## src/rtl/mul_arbiter.sv

```systemverilog
// Round-robin front end that shares one req/ack pulse multiplier between
// num_clients requesters, buffering one operand pair per client.
module mul_arbiter #(
  parameter int num_clients = 4,
  parameter int width       = 32
) (
  input  logic                           clk,
  input  logic                           rst,
  input  logic [num_clients-1:0]         cli_req,
  input  logic [num_clients*width-1:0]   cli_a,
  input  logic [num_clients*width-1:0]   cli_b,
  output logic [num_clients-1:0]         cli_ack,
  output logic [width-1:0]               cli_out,
  output logic                           mul_req,
  output logic [width-1:0]               mul_a,
  output logic [width-1:0]               mul_b,
  input  logic                           mul_ack,
  input  logic [width-1:0]               mul_out
);

  localparam int IDX_W = $clog2(num_clients);

  localparam logic [1:0] S_IDLE  = 2'd0;
  localparam logic [1:0] S_ISSUE = 2'd1;
  localparam logic [1:0] S_WAIT  = 2'd2;
  localparam logic [1:0] S_DONE  = 2'd3;

  localparam logic [IDX_W-1:0] LAST_RST = IDX_W'(num_clients - 1);

  logic [1:0]             r_state;
  logic [num_clients-1:0] r_pending;
  logic [width-1:0]       r_a_q [num_clients];
  logic [width-1:0]       r_b_q [num_clients];
  logic [IDX_W-1:0]       r_sel;
  logic [IDX_W-1:0]       r_last;
  logic [num_clients-1:0] r_cli_ack;
  logic [width-1:0]       r_cli_out;
  logic                   r_mul_req;
  logic [width-1:0]       r_mul_a;
  logic [width-1:0]       r_mul_b;

  logic [num_clients-1:0] w_sel_oh;
  logic [num_clients-1:0] w_clear;
  logic [num_clients-1:0] w_accept;
  logic [IDX_W-1:0]       w_cand [num_clients];
  logic [IDX_W-1:0]       w_sel;
  logic                   w_found;

  // NOTE: every variable assigned in always_comb gets a default first, so no path can infer a latch.
  always_comb begin
    w_sel_oh        = '0;
    w_sel_oh[r_sel] = 1'b1;
    w_clear         = (r_state == S_DONE) ? w_sel_oh : '0;
    // A re-request in the ack cycle is accepted: set wins over clear.
    w_accept        = cli_req & (~r_pending | w_clear);
  end

  // Search upward from last+1 (modulo num_clients) for the first pending client.
  always_comb begin
    w_found = 1'b0;
    w_sel   = r_last;
    for (int k = 0; k < num_clients; k++) begin
      w_cand[k] = IDX_W'((int'(r_last) + k + 1) % num_clients);
    end
    for (int k = 0; k < num_clients; k++) begin
      if (!w_found && r_pending[w_cand[k]]) begin
        w_found = 1'b1;
        w_sel   = w_cand[k];
      end
    end
  end

  // NOTE: operand storage has no reset; its contents are only read while the matching pending bit is set.
  always_ff @(posedge clk) begin
    for (int i = 0; i < num_clients; i++) begin
      if (w_accept[i]) begin
        r_a_q[i] <= cli_a[i*width +: width];
        r_b_q[i] <= cli_b[i*width +: width];
      end
    end
  end

  // NOTE: sequential state uses non-blocking assignments so every register samples pre-edge values.
  always_ff @(posedge clk or negedge rst) begin
    if (!rst) begin
      r_state   <= S_IDLE;
      r_pending <= '0;
      r_sel     <= '0;
      r_last    <= LAST_RST;
      r_cli_ack <= '0;
      r_cli_out <= '0;
      r_mul_req <= 1'b0;
      r_mul_a   <= '0;
      r_mul_b   <= '0;
    end else begin
      r_pending <= (r_pending & ~w_clear) | w_accept;
      case (r_state)
        S_IDLE: begin
          if (|r_pending) begin
            r_sel     <= w_sel;
            r_mul_req <= 1'b1;
            r_mul_a   <= r_a_q[w_sel];
            r_mul_b   <= r_b_q[w_sel];
            r_state   <= S_ISSUE;
          end
        end
        S_ISSUE: begin
          r_mul_req <= 1'b0;
          r_state   <= S_WAIT;
        end
        S_WAIT: begin
          if (mul_ack) begin
            r_cli_out <= mul_out;
            r_cli_ack <= w_sel_oh;
            r_state   <= S_DONE;
          end
        end
        S_DONE: begin
          r_cli_ack <= '0;
          r_last    <= r_sel;
          r_state   <= S_IDLE;
        end
        default: r_state <= S_IDLE;
      endcase
    end
  end

  assign cli_ack = r_cli_ack;
  assign cli_out = r_cli_out;
  assign mul_req = r_mul_req;
  assign mul_a   = r_mul_a;
  assign mul_b   = r_mul_b;

endmodule

```

## config.mk

```make
export PLATFORM = asap7
export DESIGN_NAME = mul_arbiter
export DESIGN_NICKNAME = d
export VERILOG_FILES = /design/src/rtl/mul_arbiter.sv
export SDC_FILE = /design/constraint.sdc
export NUM_CORES = 1
export LEC_CHECK = 0
export ABC_AREA = 1
export BUFFER_PORTS_ARGS = -buffer_cell BUFx2_ASAP7_75t_R
export CORE_UTILIZATION = 40
export CORNER = WC
export DETAILED_ROUTE_END_ITERATION = 12
export SLEW_MARGIN = 40
export SYNTH_ARGS = -nofsm -noshare
export SYNTH_HDL_FRONTEND = slang
export SYNTH_SLANG_ARGS = --single-unit
```

## constraint.sdc

```tcl
# times in ps, capacitances in fF
create_clock -name clk -period 545 [get_ports clk]
set_clock_uncertainty 15 [all_clocks]
set_input_delay 54.5 -clock clk [delete_from_list [all_inputs] [get_ports clk]]
set_output_delay 54.5 -clock clk [all_outputs]
set_load 1 [all_outputs]
```

Word level (Yosys, flattened, before mapping):

Memory sizes are Yosys's and may differ from the RTL's. A register that Yosys moved wholly into a read port is not among the register bits.
Cells that the tools add are included.

* register bits: 47
* RAM bits: 256
* output and inout bits: 101
* word-level logic and storage cells: 83
* memories: 2

* $add $sub $neg: 6
* $lt $le $gt $ge: 6
* equality and inequality tests: 5
* multiplexer cells: 33
* bitwise logic cells: 6
* reductions and logical operators: 18

Memories
* r_a_q: words 4, width 32, read ports 1, clocked after memory_dff 1, wr ports 4, RTL line 32 `logic [width-1:0] r_a_q [num_clients];`
* r_b_q: words 4, width 32, read ports 1, clocked after memory_dff 1, wr ports 4, RTL line 33 `logic [width-1:0] r_b_q [num_clients];`

Operators with widths (number)
* $mux 1: 17
* $lt 2x3->1 const B: 5
* $mux 2: 6
* $reduce_and 2->1: 5
* $add 2x1->2 const B: 4
* $and 4x4->4: 2
* $bmux 1 s2: 4
* $mux 4: 2
* $not 4->4: 2
* $or 4x4->4: 2
* $pmux 2 s4: 1
* $pmux 4 s2: 1
* $logic_not 1->1: 5
* $add 2x2->2 const B: 2
* $eq 2x2->1 const B: 2
* $logic_and 1x1->1: 4
* $ne 2x2->1 const B: 2
* $reduce_bool 2->1: 2
* $reduce_or 4->1: 1
* $demux 1 s2: 1
* $eq 2x1->1 const B: 1
* $ge 2x1->1 const B: 1
* $logic_not 2->1: 1
* $pmux 1 s2: 1

Depth between registers and ports, before layout:

Gate-level depths: netlist of run 1.

* depth in word-level cells: 13
* gate-level depth with buffers: 12
* mapped depth without buffers: 10

Least setup slack after synthesis of run 1:

No wires, ideal clock.

* kind: reg2reg
* start point: register r_last[0]
* end point: register r_mul_a[0] (netlist: mul_a[0]), read port of r_a_q
* arrival: 434.3 ps
* slack: 59.4 ps
* cell stages (with the launch flop): 12
* path buffers: 2
* cell sequence: DFFASRHQNx1 -> INVx2 -> NOR2x1 -> INVx1 -> NAND2x1 -> NAND2x2 -> NOR2x2 -> INVx2 -> BUFx6f -> BUFx3 -> OAI21x1 -> NAND2x1

* longest elaborated chain between the ends: 13
* elaborated cells on any way between the ends: 27

Ends and longest elaborated chain
* start: declaration: RTL line 35 `logic [IDX_W-1:0] r_last;`
* start signal: assignment: RTL line 120 `r_last <= r_sel;`
* parallel branches: the longest is 12 deep, another holds $add 2x1->2
* $mux 2 *: RTL line 66 `if (!w_found && r_pending[w_cand[k]]) begin`
* end: declaration: RTL line 39 `logic [width-1:0] r_mul_a;`

Every way passes the cells marked *. The select of a mux whose other input is x is not followed.
A chain may end at the register's enable or synchronous reset.

Worst setup path in the final report of run 1:

* start point: register r_last[1]
* end point: register r_mul_a[13] (netlist: mul_a[13]), read port of r_a_q

The elaborated chain is that of the path after synthesis.

==> flow_metrics.env, run 1 <==
export IMPL_die_h_um=26.6
export IMPL_ctsLongestPathBuffers=3
export IMPL_antenna_cells=0
export IMPL_worstRegToRegCells=10
export IMPL_fp_dieArea_um2=709
export IMPL_peakVddDrop_v=0.00739
export IMPL_whs_path_depth=4
export IMPL_ys_flop_type="DFFHQNx1"
export IMPL_drt_vias_per_instance=6.27
export IMPL_synth_area_um2=243
export IMPL_layout_common_cells="1,288 x BUFx2, 354 x NAND2x1, 259 x OA21x2"
export IMPL_grt_max_degree=48
export IMPL_synthCells=1744
export IMPL_synth_area_per_cell_um2=0.139
export IMPL_setup_viol=0
export IMPL_hold_viol_final=0
export IMPL_slew_headroom_pct=43.1
export IMPL_cts_clk_slew_worst_paths_ps=23
export IMPL_grt_overflow_total=0
export IMPL_period_needed_ps=521
export IMPL_critPathRequiredTime_ps=624
export IMPL_initial_core_util_pct=40.6
export IMPL_final_util_pct=59.0
export IMPL_htree_levels=1
export IMPL_outcome="complete, no violations"
export IMPL_ys_warnings_count=1
export IMPL_drc=0
export IMPL_vias=20600
export IMPL_crit_type="reg2reg"
export IMPL_drtIter0Drc=243
export IMPL_m3WireLength_um=3270
export IMPL_core_um2=597
export IMPL_finalMaxSlewViolations=0
export IMPL_hpwl_um=4370
export IMPL_dr_pass1_iters=3
export IMPL_finalCritPeriodShare_pct=95.7
export IMPL_clk_latency_ps=135
export IMPL_worstHoldPathType="in2reg"
export IMPL_register_area_um2=117
export IMPL_fmax_ghz=1.92
export IMPL_cpMostUsedCell="OAI21x1"
export IMPL_final_common_cell="BUFx2"
export IMPL_rsz0062_at_grt="no"
export IMPL_root_buffer="BUFx8"
export IMPL_fillers=3061
export IMPL_holdWs_ps=6.60
export IMPL_worstSetupEndpointType="flip-flop"
export IMPL_tns_ps=0
export IMPL_place_congestion=0.579
export IMPL_cp_max_fo=28
export IMPL_power_density_nw_per_um2=11200
export IMPL_arrival_ps=601
export IMPL_grt_util_all_layers_pct=10.7
export IMPL_dr_wl_m4_um=659
export IMPL_antenna_left=0
export IMPL_cts_buffers=23
export IMPL_cts_tree="built"
export IMPL_cpMaxStageDelayCell="DFFASRHQNx1"
export IMPL_area_growth_pct=45.3
export IMPL_yosysSeqAreaShare_pct=48.1
export IMPL_grt_pass1_wl_um=9720
export IMPL_wl_per_cell_um=2.02
export IMPL_nets=3385
export IMPL_synth_seq_cells=367
export IMPL_maxCapViolCount=0
export IMPL_rows=90
export IMPL_die_w_um=26.6
export IMPL_layout_drive_gt1_share_pct=53.5
export IMPL_worst_pin_slew_ps=182
export IMPL_multi_input_area_um2=109
export IMPL_wirelength_um=6650
export IMPL_p_leak_nw=3830
export IMPL_synth_async_reset_ratio_pct=30.2
export IMPL_start_kind="flip-flop"
export IMPL_io_pins=396
export IMPL_portBuffers=395
export IMPL_wl_m2_um=2470
export IMPL_clock_sinks=367
export IMPL_grt_pass1_vias=18100
export IMPL_yosysUniqueCellTypes=22
export IMPL_path_cells="INVx2 -> NOR2x1 -> OAI21x1 -> NAND2x2 -> NOR2x2 -> INVx6 -> BUFx12f -> AOI21x1 -> OAI21x1 -> NAND2x1"
export IMPL_cp_slowest_stage_delay_ps=134
## where the power goes
| part | switching, mW | total [mW] | leakage, nW | internal (mW) |
|---|---|---|---|---|
| Clock | 0.229 | 0.491 | 196 | 0.262 |
| Sequential | 0.237 | 1.41 | 1110 | 1.17 |
| Combinational | 1.00 | 2.06 | 2520 | 1.06 |
| Total | 1.47 | 3.96 | 3830 | 2.49 |
## worst max-delay path: cells and delay by family (launching register included)
| kind | cells | cell delay [ps] |
|---|---|---|
| flops | 1 | 134 |
| simple gates | 4 | 99 |
| compound gates | 3 | 81 |
| buf+inv | 3 | 131 |
## what timing repair did
action / CTS / global route
setup buffers: 0 / 1
setup endpoints to repair: 0 / 8
endpoints found under the hold margin: 343 / 137
hold buffers: 481 / 400
## flip-flops by register name, summed over array words and instances (netlist names)
register / cells
cli_out: 32
mul_b: 32
mul_req: 1
r_pending: 4
r_b_q: 128
r_state: 2
r_last: 2
cli_ack: 4
r_sel: 2
mul_a: 32
r_a_q: 128
## Yosys cell counts, types with 3 or more instances
master / number / area share (%)
BUFx3: 13 / 0.47
AOI21x1: 186 / 8.9
OR2x2: 9 / 0.32
INVx2: 3 / 0.072
BUFx2: 100 / 3.0
BUFx4f: 3 / 0.14
NOR3x1: 16 / 1.1
OAI21x1: 86 / 4.1
DFFHQNx1: 256 / 31
AO21x1: 46 / 1.7
OA21x2: 259 / 11
DFFASRHQNx1: 111 / 17
INVx1: 152 / 2.7
BUFx6f: 6 / 0.36
AND2x2: 13 / 0.47
NAND2x1: 354 / 13
AO32x1: 4 / 0.19
NOR2x1: 121 / 4.4
## worst paths after layout
path	startpoint	end	slack, ps
setup / recovery	r_last[1]	mul_a[13]	24
hold / removal	cli_req[0]	r_pending[0]	7
setup reg to reg	r_last[1]	mul_a[13]	24
hold reg to reg	r_a_q[0][0]	mul_a[0]	74
max in group asynchronous	rst	r_last[1]	391
min in group asynchronous	rst	mul_a[22]	26
## final cells by class
| cell class | count | area share, % |
|---|---|---|
| well taps | 180 | 1.49 |
| clock buffers | 32 | 2.41 |
| flip-flops and latches | 367 | 33.1 |
| inverters | 155 | 1.96 |
| tie cells | 111 | 1.38 |
| repair buffers | 1333 | 28.4 |
| clock inverters | 9 | 0.240 |
| multi-input cells | 1099 | 31.0 |
## cells by family after synthesis
| group | Yosys count | share of synthesized area, % |
|---|---|---|
| buffers and inverters | 277 | 6.79 |
| other | 1 | 0.0180 |
| AO/OA/AOI/OAI | 581 | 25.8 |
| flip-flops | 367 | 48.1 |
| AND/OR/NAND/NOR | 518 | 19.2 |
## routing by layer
layer,track usage (%),up-vias,share of wire [%]
M4,2.99,239,9.9
M5,2.38,0,3.7
M6,0,0,0
M7,0,-,0
M3,22.0,1158,49
M2,24.6,11100,37
M1,-,8156,-
## metrics by stage
step | instance area (µm²) | cells | setup WS, ps | power (mW)
2_1_floorplan | 247 | 1854 | 59.4 | 2.80
3_3_place_gp | 277 | 2355 | 21.9 | 3.09
3_5_place_dp | 278 | 2357 | 16.4 | 3.12
4_1_cts | 322 | 2879 | 5.92 | 3.79
5_1_grt | 353 | 3286 | 1.15 | 4.12
6_report | 353 | 3286 | 23.6 | 3.96
(Power assumes the default switching activity.)
==> run 2, diff against run 1 <==
--- a/config.mk
+++ b/config.mk
@@ -7,9 +7,10 @@
 export LEC_CHECK = 0
 export ABC_AREA = 1
 export BUFFER_PORTS_ARGS = -buffer_cell BUFx2_ASAP7_75t_R
-export CORE_UTILIZATION = 40
+export CORE_UTILIZATION = 38
 export CORNER = WC
 export DETAILED_ROUTE_END_ITERATION = 12
+export RECOVER_POWER = 100
 export SLEW_MARGIN = 40
 export SYNTH_ARGS = -nofsm -noshare
 export SYNTH_HDL_FRONTEND = slang
==> constraint.sdc (replaced) <==
# times in ps, capacitances in fF
create_clock -name clk -period 485 [get_ports clk]
set_clock_uncertainty 15 [all_clocks]
set_input_delay 48.5 -clock clk [delete_from_list [all_inputs] [get_ports clk]]
set_output_delay 48.5 -clock clk [all_outputs]
set_load 1 [all_outputs]
==> flow_metrics.env, run 2 (synthesis gave the netlist of run 1 again) <==
export IMPL_outcome="finished with violations"
export IMPL_violations="negative setup slack"
export IMPL_die_w_um=27.3
export IMPL_top_regs="r_a_q (128), r_b_q (128)"
export IMPL_fp_dieArea_um2=743
export IMPL_rsz0062_at_grt="yes"
export IMPL_maxCapViolCount=0
export IMPL_finalCritPeriodShare_pct=103
export IMPL_cpMaxStageDelayCell="DFFASRHQNx1"
export IMPL_holdWs_ps=5.43
export IMPL_grt_util_all_layers_pct=10.2
export IMPL_cp_max_fo=22
export IMPL_drt_vias_per_instance=6.17
export IMPL_clock_sinks=367
export IMPL_grt_pass1_vias=18200
export IMPL_dpl_cell_count=2439
export IMPL_period_needed_ps=502
export IMPL_worst_r2r_setup_slack_ps=-17
export IMPL_worstRegToRegCells=11
export IMPL_path_cells="INVx2 -> BUFx6f -> OAI21x1 -> NAND2x1 -> AOI21x1 -> NOR2x2 -> INVx6 -> BUFx12f -> AOI21x1 -> OAI21x1 -> NAND2x1"
export IMPL_final_cells=3409
export IMPL_root_buffer="BUFx8"
export IMPL_antenna_left=0
export IMPL_rows=93
export IMPL_register_area_um2=117
export IMPL_slew_headroom_pct=39.5
export IMPL_cts_clk_slew_worst_paths_ps=24
export IMPL_tns_ps=-340
export IMPL_die_h_um=27.3
export IMPL_finalMaxSlewViolations=0
export IMPL_nets=3454
export IMPL_dpl_instance_area_um2=282
export IMPL_htree_levels=1
export IMPL_wl_per_cell_um=2.09
export IMPL_fillers=3060
export IMPL_setup_viol=45
export IMPL_fin_ws_ps=-16.8
export IMPL_worst_pin_slew_ps=194
export IMPL_total_power_mw=4.53
export IMPL_fin_area_um2=364
export IMPL_crit_type="reg2reg"
export IMPL_ctsLongestPathBuffers=3
export IMPL_grt_overflow_total=0
export IMPL_start_kind="flip-flop"
export IMPL_place_congestion=0.560
export IMPL_cts_buffers=23
export IMPL_drtIter0Drc=322
export IMPL_r2r_end="mul_a[16]"
export IMPL_core_um2=633
export IMPL_p_leak_nw=4010
export IMPL_layout_common_cells="1,331 x BUFx2, 324 x NAND2x1, 259 x OA21x2"
export IMPL_worstSetupStartpoint="r_last[0]"
export IMPL_dr_pass1_iters=4
export IMPL_io_pins=396
export IMPL_vias=21000
export IMPL_power_density_nw_per_um2=12400
export IMPL_multi_input_area_um2=111
export IMPL_clk_latency_ps=141
export IMPL_critPathRequiredTime_ps=568
export IMPL_wirelength_um=7110
export IMPL_peakVddDrop_v=0.00564
export IMPL_drc=0
export IMPL_cts_tree="built"
export IMPL_worstSetupEndpointType="flip-flop"
export IMPL_grt_max_degree=43
export IMPL_worstHoldPathType="in2async"
export IMPL_hpwl_um=4470
export IMPL_portBuffers=395
export IMPL_final_common_cell="BUFx2"
export IMPL_hold_viol_final=0
export IMPL_r2r_start="r_last[0]"
export IMPL_initial_core_util_pct=38.3
export IMPL_grt_pass1_wl_um=9710
export IMPL_cp_slowest_stage_delay_ps=111
export IMPL_fmax_ghz=1.99
export IMPL_arrival_ps=585
export IMPL_final_util_pct=57.5
export IMPL_dp_slack_ps=-10.3
export IMPL_area_growth_pct=50.2
export IMPL_antenna_cells=0
export IMPL_layout_drive_gt1_share_pct=55.6
==> run 2: cell types whose count changed in the layout (fill, tap and decap cells not counted), sizes merged <==
| cell | delta |
|---|---|
| BUF | +72 |
| INV | -2 |
==> run 2: worst max-delay path by stage <==
stage | slack (ps) | to
floorplan | -0.6 | mul_a[0]
CTS | -10 | mul_a[25]
global route | -26 | mul_b[15]
finish | -17 | mul_a[16]
detailed placement | -10 | mul_a[23]
global placement | -2 | mul_a[23]
==> run 2: layer usage <==
metal / global-route usage (%) / wire, µm / up-vias
M7: 0 / 0 / -
M1: - / - / 8295
M3: 21.0 / 3550 / 1201
M5: 2.29 / 292 / 0
M6: 0 / 0 / 0
M4: 2.91 / 686 / 238
M2: 23.7 / 2580 / 11300
==> run 2: final cells by class <==
type | instances | area share [%]
multi-input combinational | 1099 | 30.5
inverter | 155 | 1.90
sequential | 367 | 32.0
tap | 233 | 1.87
timing repair inverter | 1 | 0.0400
tie | 111 | 1.33
clock buffer | 36 | 2.51
clock inverter | 6 | 0.160
timing repair buffer | 1401 | 29.6
==> run 2: critical path, delay by kind of cell, from the launching register on <==
kind / cells / cell delay [ps]
buffers and inverters: 4 / 135
DFF: 1 / 111
AOI/OAI and AO/OA: 4 / 94
and+or+nand+nor: 3 / 91
==> run 2: where the power goes <==
group / switching [mW] / internal, mW
registers: 0.280 / 1.32
logic: 1.16 / 1.20
clock network: 0.261 / 0.314
total: 1.70 / 2.83
==> run 2: what timing repair did <==
| item | 4_1_cts | 5_1_grt |
|---|---|---|
| gates cloned | 0 | 9 |
| pin swaps | 0 | 26 |
| endpoints found under the hold margin | 408 | 214 |
| hold buffers | 499 | 408 |
| setup endpoints to repair | 46 | 141 |
| setup buffers | 3 | 9 |
| resized for setup | 12 | 85 |
==> run 3, diff against run 2 <==
==> constraint.sdc (replaced) <==
# times in ps, capacitances in fF
create_clock -name clk -period 445 [get_ports clk]
set_clock_uncertainty 15 [all_clocks]
set_input_delay 44.5 -clock clk [delete_from_list [all_inputs] [get_ports clk]]
set_output_delay 44.5 -clock clk [all_outputs]
set_load 1 [all_outputs]
==> flow_metrics.env, run 3 (synthesis gave the netlist of run 1 again) <==
export IMPL_period_needed_ps=485
export IMPL_io_pins=396
export IMPL_path_cells="BUFx3 -> OAI21x1 -> NAND2x1 -> AOI21x1 -> NOR2x2 -> BUFx6f -> BUFx12f -> BUFx12f -> NAND2x2 -> AOI21x1 -> NAND2x1"
export IMPL_final_cells=3506
export IMPL_start_kind="flip-flop"
export IMPL_cts_clk_slew_worst_paths_ps=24
export IMPL_p_leak_nw=4310
export IMPL_crit_type="reg2reg"
export IMPL_cts_buffers=22
export IMPL_fmax_ghz=2.06
export IMPL_drtIter0Drc=216
export IMPL_rsz0062_at_grt="yes"
export IMPL_dpl_cell_count=2515
export IMPL_fin_ws_ps=-40.1
export IMPL_antenna_left=0
export IMPL_arrival_ps=565
export IMPL_hpwl_um=4770
export IMPL_hold_viol_final=0
export IMPL_register_area_um2=117
export IMPL_finalMaxSlewViolations=0
export IMPL_worstHoldPathType="in2reg"
export IMPL_layout_common_cells="1,351 x BUFx2, 332 x NAND2x1, 259 x OA21x2"
export IMPL_layout_drive_gt1_share_pct=56.7
export IMPL_cts_tree="built"
export IMPL_grt_pass1_wl_um=10200
export IMPL_wl_per_cell_um=2.14
export IMPL_critical_path_top_delay_family="buffers and inverters"
export IMPL_critPathRequiredTime_ps=525
export IMPL_grt_max_degree=42
export IMPL_finalCritPeriodShare_pct=109
export IMPL_core_um2=633
export IMPL_multi_input_area_um2=111
export IMPL_cpMaxStageDelayCell="DFFASRHQNx1"
export IMPL_grt_pass1_vias=19100
export IMPL_dpl_instance_area_um2=291
export IMPL_fp_dieArea_um2=743
export IMPL_cp_num_buf_inv=4
export IMPL_drc=0
export IMPL_antenna_cells=0
export IMPL_tns_ps=-3252
export IMPL_dp_slack_ps=-39.0
export IMPL_wirelength_um=7490
export IMPL_top_regs="r_a_q (128), r_b_q (128)"
export IMPL_violations="negative setup slack"
export IMPL_setup_viol=158
export IMPL_outcome="finished with violations"
export IMPL_maxCapViolCount=0
export IMPL_power_density_nw_per_um2=13400
export IMPL_cp_slowest_stage_delay_ps=118
export IMPL_grt_overflow_total=0
export IMPL_portBuffers=395
export IMPL_slew_headroom_pct=38.5
export IMPL_clk_latency_ps=137
export IMPL_ctsLongestPathBuffers=3
export IMPL_place_congestion=0.572
export IMPL_final_common_cell="BUFx2"
export IMPL_holdWs_ps=5.71
export IMPL_total_power_mw=5.07
export IMPL_nets=3552
export IMPL_die_w_um=27.3
export IMPL_drt_vias_per_instance=6.22
export IMPL_final_util_pct=59.5
export IMPL_fin_area_um2=377
export IMPL_initial_core_util_pct=38.3
export IMPL_peakVddDrop_v=0.00466
export IMPL_die_h_um=27.3
export IMPL_root_buffer="BUFx8"
export IMPL_clock_sinks=367
export IMPL_rows=93
export IMPL_area_growth_pct=55.3
export IMPL_grt_util_all_layers_pct=10.7
export IMPL_worstSetupEndpointType="flip-flop"
export IMPL_htree_levels=1
export IMPL_cp_max_fo=7
export IMPL_dr_pass1_iters=4
export IMPL_vias=21800
export IMPL_worst_pin_slew_ps=197
export IMPL_fillers=2888
[run 3: changes by cell type in the layout (fill, tap and decap cells not counted), moves of 3 or more]
cell / delta
BUFx12f: +19
BUFx3: +19
NAND2x1: +8
BUFx6f: +27
BUFx16f: -3
BUFx4f: +14
BUFx2: +20
NAND2x2: -8
[run 3: timing repair]
item | 4_1_cts | 5_1_grt
endpoints found under the hold margin | 408 | 270
pin swaps | 28 | 23
cloned | 12 | 6
setup endpoints to repair | 67 | 134
setup buffers | 11 | 8
resized for setup | 99 | 60
hold buffers | 516 | 401
[run 3: layer usage]
metal | vias to the layer above | wire length (µm) | track usage [%]
M4 | 244 | 754 | 2.73
M3 | 1341 | 3770 | 22.4
M5 | 0 | 264 | 2.15
M6 | 0 | 0 | 0
M2 | 11700 | 2700 | 24.9
M1 | 8490 | - | -
M7 | - | 0 | 0
[run 3: path summary, 6_finish.rpt]
check | slack [ps] | startpoint | cells after the start | to
hold / removal | 6 | mul_out[16] | 5 | cli_out[16]
setup / recovery | -40 | r_pending[3] | 11 | mul_a[23]
min in group asynchronous | 22 | rst | 6 | cli_out[10]
max in group asynchronous | 90 | rst | 8 | mul_a[8]
setup reg to reg | -40 | r_pending[3] | 11 | mul_a[23]
hold reg to reg | 77 | r_a_q[0][20] | 2 | mul_a[20]
[run 3: final cells by class]
| cell class | instances | area share, % |
|---|---|---|
| clock buffers | 36 | 2.45 |
| clock inverters | 4 | 0.0890 |
| inverters | 155 | 1.85 |
| multi-input cells | 1099 | 29.4 |
| flip-flops and latches | 367 | 31.0 |
| well taps | 233 | 1.80 |
| tie cells | 111 | 1.29 |
| repair buffers | 1498 | 32.0 |
| repair inverters | 3 | 0.0929 |
[run 3: report_power, final]
part           switching, mW  leakage (nW)  internal (mW)  total (mW)
Sequential             0.304          1110           1.44        1.74
Clock                  0.276           202          0.342       0.618
Combinational           1.30          3000           1.40        2.71
Total                   1.88          4310           3.18        5.07
[run 3: worst min-delay path: cells and delay by family]
| kind | cells | cell delay, ps |
|---|---|---|
| compound gates | 1 | 30 |
| buf+inv | 4 | 104 |
